## src/rtl/bft_leaf_interface_pkg.sv

```systemverilog
// Packet layout helpers and classification type shared by the leaf interface and the tree switches.
// A packet is [valid | dest | payload], MSB first.
package bft_leaf_interface_pkg;

    typedef enum logic [1:0] {
        PKT_VOID,
        PKT_DELIVER,
        PKT_BOUNCE
    } pkt_class_t;

    localparam int BOUNCE_CNT_W = 16;

    function automatic int pkt_valid_bit(input int p_sz);
        return p_sz - 1;
    endfunction

    function automatic int pkt_dest_hi(input int p_sz);
        return p_sz - 2;
    endfunction

    function automatic int pkt_dest_lo(input int payload_sz);
        return payload_sz;
    endfunction

endpackage

```

## src/rtl/bft_leaf_interface_fifo.sv

```systemverilog
// First-word-fall-through FIFO with synchronous reset.
// It accepts a push while full only if a pop happens in the same cycle.
module leaf_fifo #(
    parameter int width = 8,
    parameter int depth = 8
) (
    input  logic             clk,
    input  logic             reset,
    input  logic             push,
    input  logic [width-1:0] push_data,
    input  logic             pop,
    output logic [width-1:0] head,
    output logic             empty,
    output logic             full
);
    localparam int AW = $clog2(depth);
    localparam int CW = $clog2(depth + 1);
    localparam logic [CW-1:0] FULL_CNT = CW'(depth);

    logic [width-1:0] mem [depth];
    logic [AW-1:0]    wr_ptr_reg;
    logic [AW-1:0]    rd_ptr_reg;
    logic [CW-1:0]    count_reg;
    logic             do_push;
    logic             do_pop;

    assign empty   = (count_reg == '0);
    assign full    = (count_reg == FULL_CNT);
    assign do_pop  = pop && !empty;
    assign do_push = push && (!full || do_pop);
    assign head    = mem[rd_ptr_reg];

    // Power-of-two depth lets the pointers wrap by natural overflow.
    always_ff @(posedge clk) begin
        if (reset) begin
            wr_ptr_reg <= '0;
            rd_ptr_reg <= '0;
            count_reg  <= '0;
        end else begin
            if (do_push) wr_ptr_reg <= wr_ptr_reg + 1'b1;
            if (do_pop)  rd_ptr_reg <= rd_ptr_reg + 1'b1;
            count_reg <= count_reg + CW'(do_push) - CW'(do_pop);
        end
    end

    always_ff @(posedge clk) begin
        if (do_push && !reset) mem[wr_ptr_reg] <= push_data;
    end

endmodule

```

## src/rtl/bft_leaf_interface.sv

```systemverilog
// Leaf endpoint of a butterfly-fat-tree: delivers or deflects every incoming packet
// and injects client packets into free bus slots.
module bft_leaf_interface
    import bft_leaf_interface_pkg::*;
#(
    parameter int num_leaves = 256,
    parameter int payload_sz = 43,
    parameter logic [$clog2(num_leaves)-1:0] addr = '0,
    parameter int p_sz = 1 + $clog2(num_leaves) + payload_sz,
    parameter int tx_depth = 8,
    parameter int rx_depth = 8
) (
    input  logic                  clk,
    input  logic                  reset,
    input  logic [p_sz-1:0]       bus_i,
    output logic [p_sz-1:0]       bus_o,
    input  logic [p_sz-2:0]       tx_data,
    input  logic                  tx_valid,
    output logic                  tx_ready,
    output logic [payload_sz-1:0] rx_data,
    output logic                  rx_valid,
    input  logic                  rx_ready,
    output logic [BOUNCE_CNT_W-1:0] bounce_cnt
);
    localparam int VB = pkt_valid_bit(p_sz);
    localparam int DH = pkt_dest_hi(p_sz);
    localparam int DL = pkt_dest_lo(payload_sz);

    logic [p_sz-2:0]         tx_head;
    logic                    tx_empty, tx_full, tx_push, tx_pop;
    logic [payload_sz-1:0]   rx_head;
    logic                    rx_empty, rx_full, rx_push, rx_pop;
    pkt_class_t              pkt_class;
    logic [p_sz-1:0]         bus_next;
    logic [BOUNCE_CNT_W-1:0] bounce_cnt_reg;

    assign tx_ready   = !tx_full;
    assign tx_push    = tx_valid && !tx_full;
    assign rx_valid   = !rx_empty;
    assign rx_data    = rx_head;
    assign rx_pop     = rx_valid && rx_ready;
    assign bounce_cnt = bounce_cnt_reg;

    // The network cannot stall, so a packet we cannot store must go straight back out.
    always_comb begin
        pkt_class = PKT_VOID;
        if (bus_i[VB]) begin
            if (bus_i[DH:DL] == addr && (!rx_full || rx_pop))
                pkt_class = PKT_DELIVER;
            else
                pkt_class = PKT_BOUNCE;
        end
        rx_push  = (pkt_class == PKT_DELIVER);
        tx_pop   = (pkt_class != PKT_BOUNCE) && !tx_empty;
        bus_next = '0;
        if (pkt_class == PKT_BOUNCE)
            bus_next = bus_i;
        else if (tx_pop)
            bus_next = {1'b1, tx_head};
    end

    always_ff @(posedge clk) begin
        if (reset) begin
            bus_o          <= '0;
            bounce_cnt_reg <= '0;
        end else begin
            bus_o <= bus_next;
            if (pkt_class == PKT_BOUNCE && bounce_cnt_reg != '1)
                bounce_cnt_reg <= bounce_cnt_reg + 1'b1;
        end
    end

    leaf_fifo #(.width(p_sz - 1), .depth(tx_depth)) u_tx_fifo (
        .clk       (clk),
        .reset     (reset),
        .push      (tx_push),
        .push_data (tx_data),
        .pop       (tx_pop),
        .head      (tx_head),
        .empty     (tx_empty),
        .full      (tx_full)
    );

    leaf_fifo #(.width(payload_sz), .depth(rx_depth)) u_rx_fifo (
        .clk       (clk),
        .reset     (reset),
        .push      (rx_push),
        .push_data (bus_i[payload_sz-1:0]),
        .pop       (rx_pop),
        .head      (rx_head),
        .empty     (rx_empty),
        .full      (rx_full)
    );

endmodule

```

## config.mk

```make
export PLATFORM = asap7
export DESIGN_NAME = bft_leaf_interface
export DESIGN_NICKNAME = d
export VERILOG_FILES = /design/src/rtl/bft_leaf_interface_pkg.sv /design/src/rtl/bft_leaf_interface_fifo.sv /design/src/rtl/bft_leaf_interface.sv
export SDC_FILE = /design/constraint.sdc
export NUM_CORES = 1
export LEC_CHECK = 0
export BUFFER_PORTS_ARGS = -buffer_cell BUFx3_ASAP7_75t_R
export CORE_UTILIZATION = 45
export CORNER = WC
export DETAILED_ROUTE_END_ITERATION = 8
export PLACE_DENSITY_LB_ADDON = 0.08
export SETUP_SLACK_MARGIN = 20.0
export SLEW_MARGIN = 20
export SYNTH_ARGS = -nofsm -noshare
export SYNTH_HDL_FRONTEND = slang
export SYNTH_SLANG_ARGS = --single-unit
```

## constraint.sdc

```tcl
# times in ps, capacitances in fF
create_clock -name clk -period 932 [get_ports clk]
set_input_delay 279.6 -clock clk [delete_from_list [all_inputs] [get_ports clk]]
set_output_delay 279.6 -clock clk [all_outputs]
set_load 2 [all_outputs]
```

After elaboration in Yosys (flattened, before gate mapping)
Memories as Yosys holds them, arrays and structs flattened. A register that Yosys moved wholly into a read port is not among the register bits.
Index checks and enable logic that the tools add are counted.
- memories kept: 2
- output and inout bits: 113
- input port bits: 107
- word-level logic and storage cells: 59
- flip-flop bits (word level): 88
- memory bits (writable): 752
- memory list (name ; words ; bits a word ; read ports ; clocked after Yosys merged registers in ; write ports ; line ; source):
    u_tx_fifo.mem ; 8 ; 51 ; 1 ; 1 ; 1 ; bft_leaf_interface_fifo.sv:20 ; logic [width-1:0] mem [depth];
    u_rx_fifo.mem ; 8 ; 43 ; 1 ; 1 ; 1 ; bft_leaf_interface_fifo.sv:20 ;
- mux-type cells: 12
- reductions and logical operators: 22
- equal/unequal tests: 6
- add/sub/neg operators: 9
- operators with widths (operator ; number):
    $mux W52 ; 2
    $add A16 B1 Y16 const B ; 1
    $ne A16 B16 Y1 const B ; 1
    $add A3 B1 Y3 const B ; 4
    $mux W3 ; 4
    $logic_and A1 B1 Y1 ; 11
    $add A4 B1 Y4 ; 2
    $eq A4 B4 Y1 const B ; 2
    $logic_not A4 Y1 ; 2
    $logic_not A8 Y1 ; 1
    $sub A4 B1 Y4 ; 2
    $logic_not A1 Y1 ; 5
    $mux W1 ; 4
    $mux W2 ; 2
    $logic_or A1 B1 Y1 ; 3
    $eq A2 B1 Y1 const B ; 1
    $eq A2 B2 Y1 const B ; 1
    $ne A2 B2 Y1 const B ; 1

Depth between registers and ports, before layout
Gate-level depths: netlist of the first run.
- depth in word-level cells: 15
- depth in mapped cells: 12
- gate-level depth less buffers: 9

Hierarchy
A second synthesis of the first run with hierarchy kept.
- cell total of the unflattened synthesis: 4534
- area, all modules: 604.137 sq um
- modules (own cells, without submodules) (module ; sequential area each (sq um) ; area each (sq um) ; times used ; cells each):
    leaf_fifo at u_tx_fifo ; 122.764 ; 303.716 ; 1 ; 2234
    leaf_fifo at u_rx_fifo ; 104.101 ; 252.540 ; 1 ; 1895
    bft_leaf_interface ; 19.829 ; 47.881 ; 1 ; 405

Worst setup path after synthesis of the first run
Ideal clock, no wire load.
- kind: input -> register
- start: in bus_i[47]
- end: reg u_tx_fifo.count_reg[2]
- data arrival time: 772.3 ps
- stages on the path: 12
- library setup time: 28.1 ps
- buffers on the path: 3
- required time: 903.9 ps
- slack: 131.6 ps
- path through: OR4x1 NOR2x2 AO21x1 BUFx2 BUFx2 AND3x1 BUFx2 OAI21x1 FAx1 XNOR2x2 XNOR2x2 AND2x2
- cells in the longest elaborated chain, start to end: 11
- RTL lines (element ; line ; source):
    from (decl) ; bft_leaf_interface.sv:15 ; input logic [p_sz-1:0] bus_i,
    $logic_not A8 Y1 (*) ; bft_leaf_interface.sv:48 ; if (bus_i[DH:DL] == addr && (!rx_full || rx_pop))
    $logic_and A1 B1 Y1 (*) ; bft_leaf_interface.sv:48 ;
    $mux W2 (*) ; bft_leaf_interface.sv:48 ;
    $mux W2 (*) ; bft_leaf_interface.sv:47 ; if (bus_i[VB]) begin
    $ne A2 B2 Y1 (*) ; bft_leaf_interface.sv:54 ; tx_pop = (pkt_class != PKT_BOUNCE) && !tx_empty;
    $logic_and A1 B1 Y1 (*) ; bft_leaf_interface.sv:54 ;
    $logic_and A1 B1 Y1 (*) ; bft_leaf_interface_fifo.sv:29 ; assign do_pop = pop && !empty;
    $logic_or A1 B1 Y1 ; bft_leaf_interface_fifo.sv:30 ; assign do_push = push && (!full || do_pop);
    $logic_and A1 B1 Y1 ; bft_leaf_interface_fifo.sv:30 ;
    $add A4 B1 Y4 ; bft_leaf_interface_fifo.sv:42 ; count_reg <= count_reg + CW'(do_push) - CW'(do_pop);
    $sub A4 B1 Y4 (*) ; bft_leaf_interface_fifo.sv:42 ;
    to (signal assigned) ; bft_leaf_interface_fifo.sv:42 ;
    to (decl) ; bft_leaf_interface_fifo.sv:23 ; logic [CW-1:0] count_reg;
Every way passes the cells marked *; elsewhere a longest branch is shown, timed or not.
A chain may end at the register's enable or synchronous reset.

==> results.md, run 1 <==
- DR DRC count: 0
- Area of placed instances: 571 um2
- Vias in the first global route: 31800
- Num CTS Buffers: 50
- Flop2flop setup slack: 331 ps
- Yosys warns: 1
- Worst skew pair latency: 152 ps
- Detailed Route WL: 12100 um
- Syn Inst Count: 4431
- Slew HR: 0.272
- Ys async rst share: 0
- Routed wire length per instance: 2.51 um
- Initial DRC count: 781
- CTS hold repair buffers: 0
- DR vias: 36500
- Chip height: 37.3 um
- Power Density: 4400 nW/um2
- Largest register FFs: 408
- Slew Viols, Final: 0
- RSZ-0062 raised after global routing: true
- Setup CP Type: flip-flop to output port
- Critical path required time: 652 ps
- Max_cap viols: 0
- Worst Hold Launch: u_tx_fifo.rd_ptr_reg[1]
- Gp weighted congestion: 0.554
- Fin. Hold Viols: 0
- Vias per inst: 7.57
- Measured slew at the worst slew-check pin: 233 ps
- Shortest period the worst path allows: 881 ps
- P_leak: 7610 nW
- Yosys top cell by area: DFFHQNx1
- H-tree depth: 2
- TritonCTS clock tree: done
- Synthesized area per cell: 0.126 um2
- Final nets: 4563
- Clk slew on worst S/H paths: 23 ps
- Count of cell types in the netlist: 33
- Placed cells: 4715
- DP HPWL: 7540 um
- Port-buffer cells: 219
- First-pass GRT wire length: 18000 um
- Largest net degree at the start of global routing: 90
- Prevailing post-synth register cell: DFFHQNx1
- Clk sinks: 846
- Synth top cells by count: DFFHQNx1, NAND2x1, AO21x1
- Hold Crit Class: flip-flop to flip-flop
- #FFs+latches synth: 846
- Tcrit/Tclk final: 0.945
- Highest clock rate: 1140 MHz
- DR pass1 iterations: 4
- Crit end category: output port
- Clk_skew: 14.9 ps
- Post-route antenna net violation count: 0
- Clock Tree Buf Depth: 3
- Starting Density: 0.453
- Post-route cell area: 596 um2
- Data arrival, critical path: 601 ps
- FF-to-FF Start: u_rx_fifo.count_reg[0]
- Die width: 37.3 um
- Ports: 220
- Area delta synth->final: 6.31%
- Overall Global Routing Usage: 0.101
- Count leader, synth: DFFHQNx1
- Diode count: 0
- Post-Syn Nets: 4540
- Largest registers: u_tx_fifo.mem (408), u_rx_fifo.mem (344), bus_o (52)
- R2R cell count: 9
- Die area: 1390 um2
- Reg2reg end: u_tx_fifo.count_reg[2]
- Status: completed
- Final std cells w/o fill: 4814
- Hold depth: 1
- Critical-path maximum fanout: 55
- CORE AREA: 1240 um2
- Rows: 130
- Sequential share of the synthesized area: 0.440
- VDD IR max: 1.88 mV
- Fin Setup TNS: 0 ps
- Final setup viols: 0
- Top cells by area, synth: DFFHQNx1, NAND2x1, AO21x1, OA21x2, NOR2x1
- Hold_ws: 80.3 ps
- Overflow after GRT: 0
- Clock root cell: BUFx8
- Startpoint Class: flip-flop
- Synth top area share: 0.440
- Top reg by flops: u_tx_fifo.mem
- Synth Cell Area: 560 um2
- Share of post-route cells with drive strength above 1: 0.288
[how the worst max path moves through the flow]
stage	from	end	cells after the start
after CTS	flip-flop	rx_data[25]	6
after global placement	bus_i[47]	u_tx_fifo.count_reg[2]	10
after global routing	flip-flop	rx_data[25]	5
final	flip-flop	rx_data[25]	5
after detailed placement	bus_i[47]	u_tx_fifo.count_reg[2]	10
after floorplan	bus_i[47]	u_tx_fifo.count_reg[2]	12
[worst max-delay path: stages (launching register included)]
cell and delay (ps):
DFFHQNx3 147, BUFx6f 64, OA211x2 90, OR3x1 56
OA21x2 33, BUFx3 31
[final cells by class]
| cell class | instances | area, um2 |
|---|---|---|
| fill | 6515 | 640 |
| multi-input combinational | 2817 | 269 |
| sequential | 846 | 247 |
| timing repair buffer | 315 | 30.7 |
| clock buffer | 84 | 20.8 |
| inverter | 424 | 19.0 |
| tap | 326 | 9.51 |
| clock inverter | 2 | 0.175 |
[cell families after synthesis]
group,Yosys count,share of synthesized area
buf+inv,768,0.0804
xor+xnor,11,0.00315
fa+ha+maj,2,0.000729
compound gates,1307,0.236
flops,846,0.440
simple gates,1497,0.240
[layout by cell type, fill, tap and decap left out, types with 5 or more instances in the layout]
cell | netlist | final
BUFx2 | 273 | 46
DFFHQNx3 | 0 | 5
XNOR2x2 | 10 | 10
BUFx10 | 0 | 10
BUFx6f | 6 | 16
BUFx4f | 0 | 11
AND3x1 | 26 | 26
BUFx3 | 65 | 231
BUFx5 | 0 | 21
BUFx16f | 0 | 52
OA21x2 | 401 | 401
AND5x2 | 8 | 8
AND2x2 | 67 | 67
NAND2x1 | 652 | 652
OA211x2 | 336 | 336
AND4x1 | 56 | 56
AO21x1 | 509 | 508
OR3x1 | 155 | 155
NOR2x1 | 455 | 455
OAI21x1 | 47 | 47
INVx1 | 423 | 417
OR4x1 | 13 | 13
BUFx8 | 0 | 6
OR2x2 | 50 | 50
AOI21x1 | 8 | 8
DFFHQNx1 | 846 | 840
[per-layer routing]
| layer | GRT usage | vias to the layer above | wire length, um |
|---|---|---|---|
| M1 | - | 14600 | - |
| M2 | 0.270 | 20300 | 5690 |
| M3 | 0.187 | 1295 | 5260 |
| M4 | 0.0224 | 219 | 817 |
| M5 | 0.0177 | 2 | 308 |
| M6 | 0 | 0 | 0 |
| M7 | 0 | - | 0 |
[stage by stage]
| stage | util | setup WS, ps | total power [W] |
|---|---|---|---|
| CTS | 0.479 | 15.6 | 0.00262 |
| global placement | 0.462 | 128 | 0.00198 |
| detailed placement | 0.462 | 133 | 0.00198 |
| global route | 0.482 | 17.5 | 0.00270 |
| floorplan | - | 132 | 0.00187 |
| finish | 0.482 | 51.5 | 0.00262 |
[report_power, final]
group / leakage (nW) / total, W / switching, W / internal (W)
registers: 2750 / 0.00120 / 0.000104 / 0.00109
clock network: 444 / 0.000658 / 0.000294 / 0.000363
logic: 4410 / 0.000759 / 0.000312 / 0.000443
total: 7610 / 0.00262 / 0.000711 / 0.00190
[timing repair]
item | in CTS | in global routing
setup endpoints to repair | 43 | 38
setup buffers | 0 | 5
pin swaps | 0 | 0
gates resized for setup | 15 | 13
hold endpoints to repair | 0 | 0
(Power assumes the default switching activity.)
==> inputs of run 2 (changes only) <==
clock period = 1050 ps   (was 932 ps; I/O delays follow)
==> run 2 against run 1 <==
Against the previous run: sequential share of layout area increased by 0.19 points; clock skew grew 0.63 ps; count of clock-buffer cells in the layout shrank 9; hold slack improved by 2.2 ps; cell area shrank 0.46%; final cell count fell by 0.35%; clock power is 14% lower; wire length increased by 0.56%; combinational power decreased by 11%; flip-flop and latch count did not move; non-clock buffer count decreased by 15; via count fell by 0.11%.
==> results.md, run 2 (synthesized netlist as in run 1, its figures left out) <==
- Largest register FFs: 408
- Tcrit/Tclk final: 0.941
- Critical-path maximum fanout: 61
- Clock root cell: BUFx8
- Detailed Route WL: 12100 um
- TritonCTS clock tree: done
- Largest registers: u_tx_fifo.mem (408), u_rx_fifo.mem (344), bus_o (52)
- DR DRC count: 0
- Setup CP Type: flip-flop to output port
- DP HPWL: 7500 um
- Flop2flop setup slack: 434 ps
- Diode count: 0
- P_leak: 7550 nW
- Data arrival, critical path: 673 ps
- Most frequent cells in the layout: DFFHQNx1, NAND2x1, AO21x1, NOR2x1, INVx1
- Highest clock rate: 1010 MHz
- Area delta synth->final: 5.83%
- CTS hold repair buffers: 0
- Routed wire length per instance: 2.53 um
- Post-route cell area: 593 um2
- Fin. Hold Viols: 0
- Measured slew at the worst slew-check pin: 243 ps
- Ports: 220
- Crit end category: output port
- Placed cells: 4705
- RSZ-0062 raised after global routing: false
- Num CTS Buffers: 49
- Initial DRC count: 645
- VDD IR max: 1.52 mV
- Clock Tree Buf Depth: 3
- Hold depth: 1
- Final setup viols: 0
- Clk sinks: 846
- Rows: 130
- Max_cap viols: 0
- Clk_skew: 15.5 ps
- Final std cells w/o fill: 4797
- Port-buffer cells: 219
- Die width: 37.3 um
- Setup repair bufs after CTS: 0
- FF-to-FF Start: u_rx_fifo.count_reg[0]
- Starting Density: 0.453
- Worst Hold Launch: u_tx_fifo.rd_ptr_reg[1]
- Top reg by flops: u_tx_fifo.mem
- Vias in the first global route: 31800
- R2R cell count: 6
- Hold Crit Class: flip-flop to flip-flop
- Share of post-route cells with drive strength above 1: 0.285
- Overall Global Routing Usage: 0.102
- Largest net degree at the start of global routing: 96
- Gp weighted congestion: 0.547
- First-pass GRT wire length: 18100 um
- Slew HR: 0.239
- Clk slew on worst S/H paths: 25 ps
- Status: completed
- Shortest period the worst path allows: 988 ps
- Fin Setup TNS: 0 ps
- Startpoint Class: flip-flop
- DR pass1 iterations: 4
- Area of placed instances: 571 um2
- CORE AREA: 1240 um2
- Chip height: 37.3 um
- Vias per inst: 7.59
- Slew Viols, Final: 0
- Power Density: 3890 nW/um2
- DR vias: 36400
- Overflow after GRT: 0
- Critical path required time: 735 ps
- Most common cell after layout, fill and taps aside: DFFHQNx1
- Worst skew pair latency: 149 ps
- Post_cts resized: 0
- Die area: 1390 um2
- H-tree depth: 2
- Reg2reg end: bus_o[37]
- Post-route antenna net violation count: 0
- Final nets: 4547
-- run 2: changes by cell type in the layout (fill, tap and decap cells not counted), sizes merged --
cell     change
CKINVDC      -1
BUF         -24
INV          +8
-- run 2: cell type report --
| class | count | area, um2 |
|---|---|---|
| Tap cell | 326 | 9.51 |
| Sequential cell | 846 | 247 |
| Multi-Input combinational cell | 2817 | 269 |
| Clock inverter | 9 | 0.714 |
| Clock buffer | 75 | 19.2 |
| Fill cell | 6588 | 643 |
| Inverter | 424 | 18.7 |
| Timing Repair Buffer | 300 | 29.3 |
-- run 2: how the worst max path moves through the flow --
stage	from	endpoint	slack (ps)	depth (start not counted)
after global routing	flip-flop	rx_data[40]	26	6
final	flip-flop	rx_data[40]	62	6
after detailed placement	bus_i[47]	u_rx_fifo.mem[6][23]	209	7
after global placement	bus_i[47]	u_rx_fifo.mem[6][39]	212	7
after CTS	flip-flop	rx_data[40]	51	6
after floorplan	bus_i[47]	u_tx_fifo.count_reg[2]	214	12
-- run 2: where the power goes --
| group | internal, W | switching [W] |
|---|---|---|
| combinational | 0.000392 | 0.000277 |
| clock | 0.000301 | 0.000261 |
| sequential | 0.000972 | 0.0000935 |
-- run 2: metal layers --
metal	share of wire	wire, um	GRT usage	vias to the layer above
M2	0.46	5640	0.266	20300
M4	0.066	799	0.0213	217
M1	-	-	-	14600
M5	0.026	315	0.0200	2
M7	0	0	0	-
M3	0.44	5380	0.192	1268
M6	0	0	0	0
-- run 2: critical path, stage by stage (launching register included) --
cell	delay, ps
DFFHQNx3	151
INVx4	123
BUFx6f	86
OA211x2	51
OR3x1	35
OA21x2	35
BUFx3	28
-- run 2: through the flow --
| stage | hold slack [ps] | total power, W | utilization | setup WS [ps] |
|---|---|---|---|---|
| after floorplan | 76.7 | 0.00166 | - | 214 |
| after global placement | 80.8 | 0.00176 | 0.461 | 212 |
| after detailed placement | 83.1 | 0.00176 | 0.462 | 209 |
| after CTS | 82.9 | 0.00231 | 0.478 | 50.8 |
| after global routing | 83.5 | 0.00238 | 0.480 | 26.3 |
| final | 82.4 | 0.00230 | 0.480 | 61.6 |
==> inputs of run 3 (changes only) <==
CELL_PAD_IN_SITES_DETAIL_PLACEMENT = 1   (was not set)
CELL_PAD_IN_SITES_GLOBAL_PLACEMENT = 2   (was not set)
CORE_UTILIZATION = 44   (was 45)
SKIP_LAST_GASP = 1   (was not set)
==> run 3 against run 2 <==
Against the previous run: clock skew grew 2.5 ps; critical path type unchanged; sequential power about the same; hold slack better by 1.4 ps; wire length grew 5.6%; first-iteration DRC count is 4.7% higher; cell area shrank 0.14%; largest cell class unchanged; total power rose by 0.52%; utilization decreased by 1.0 points; die area is 2.1% higher; combinational power hardly changed; setup slack improved by 9.5 ps.
==> results.md, run 3 (synthesized netlist as in run 1, its figures left out) <==
- Status: completed
- Max_cap viols: 0
- Post-route antenna net violation count: 0
- Clk slew on worst S/H paths: 23 ps
- Overflow after GRT: 0
- Die width: 37.7 um
- Chip height: 37.7 um
- Fin Setup TNS: 0 ps
- P_leak: 7480 nW
- TritonCTS clock tree: done
- Area delta synth->final: 5.68%
- Critical-path maximum fanout: 50
- RSZ-0062 raised after global routing: false
- CORE AREA: 1260 um2
- DP HPWL: 8110 um
- Post_cts resized: 0
- DR pass1 iterations: 4
- M4 WL: 756 um
- Largest net degree at the start of global routing: 84
- Final nets: 4553
- Diode count: 0
- Clk_skew: 18.0 ps
- Initial DRC count: 675
- Detailed Route WL: 12800 um
- Setup repair bufs after CTS: 0
- Routed wire length per instance: 2.67 um
- Largest register FFs: 408
- Worst skew pair latency: 154 ps
- Clk sinks: 846
- Slew HR: 0.244
- H-tree depth: 2
- Gp weighted congestion: 0.557
- Overall Global Routing Usage: 0.106
- Crit end category: output port
- Most common cell after layout, fill and taps aside: DFFHQNx1
- Measured slew at the worst slew-check pin: 242 ps
- Fill cells: 8048
- Fin. Hold Viols: 0
- Starting Density: 0.444
- Setup CP Type: flip-flop to output port
- Ports: 220
- Data arrival, critical path: 664 ps
- DR vias: 36800
- Startpoint Class: flip-flop
- Most frequent cells in the layout: DFFHQNx1, NAND2x1, AO21x1, NOR2x1, INVx1
- Power, Total: 0.00232 W
- Die area: 1420 um2
- Tcrit/Tclk final: 0.932
- Slew Viols, Final: 0
- Rows: 131
- DR DRC count: 0
- CTS hold repair buffers: 0
- Final setup viols: 0
- Power Density: 3910 nW/um2
- Vias per inst: 7.64
- Highest clock rate: 1020 MHz
- Num CTS Buffers: 50
- Clock Tree Buf Depth: 3
- Vias in the first global route: 33300
- Critical path required time: 735 ps
- Top reg by flops: u_tx_fifo.mem
- VDD IR max: 1.67 mV
- Routed wl M3: 5750 um
- Hold Crit Class: flip-flop to flip-flop
- M2 WL: 6020 um
- Port-buffer cells: 219
- Shortest period the worst path allows: 979 ps
- Clock root cell: BUFx8
- First-pass GRT wire length: 19200 um
- Largest registers: u_tx_fifo.mem (408), u_rx_fifo.mem (344), bus_o (52)
- Share of post-route cells with drive strength above 1: 0.287
==> run 3: cell count changes in the layout (fill, tap and decap cells not counted), sizes merged <==
cell     before  now
BUF         375  391
CKINVDC       0    1
INV         433  426
==> run 3: layout make-up <==
type | instances | area (um2) | area share
Inverter | 424 | 18.8 | 0.0317
Sequential cell | 846 | 247 | 0.417
Multi-Input combinational cell | 2817 | 269 | 0.454
Tap cell | 328 | 9.56 | 0.0162
Clock buffer | 86 | 20.2 | 0.0341
Timing Repair Buffer | 305 | 27.5 | 0.0465
Clock inverter | 3 | 0.554 | 0.000936
==> run 3: final timing paths <==
check,slack [ps],endpoint,cells past startpoint,start
max reg2reg,399,bus_o[38],5,flip-flop
min reg2reg,84,flip-flop,1,u_tx_fifo.rd_ptr_reg[1]
max,71,rx_data[27],6,flip-flop
min,84,flip-flop,1,u_tx_fifo.rd_ptr_reg[1]
==> run 3: layer usage <==
metal	share of wire	track usage
M3	0.45	0.202
M7	0	0
M6	0	0
M4	0.059	0.0206
M5	0.023	0.0181
M2	0.47	0.277
==> run 3: critical path: stages (launching register included) <==
cell      delay [ps]
DFFHQNx3         149
BUFx3            128
NAND2x1           27
OA211x2           65
OR3x1             55
OA21x2            34
BUFx3             32
==> run 3: report_power, final <==
part / switching, W / internal [W]
clock network: 0.000266 / 0.000310
logic: 0.000280 / 0.000387
registers: 0.0000945 / 0.000972
total: 0.000640 / 0.00167
==> run 3: per-stage QoR <==
stage	instances	hold slack, ps	worst slack (ps)	util	instance area, um2
after floorplan	4431	76.7	214	-	560
after global placement	4718	80.9	198	0.453	571
after detailed placement	4720	80.3	194	0.453	571
after CTS	4809	82.9	55.9	0.470	592
after global routing	4809	85.8	34.6	0.470	592
final	4809	83.8	71.1	0.470	592
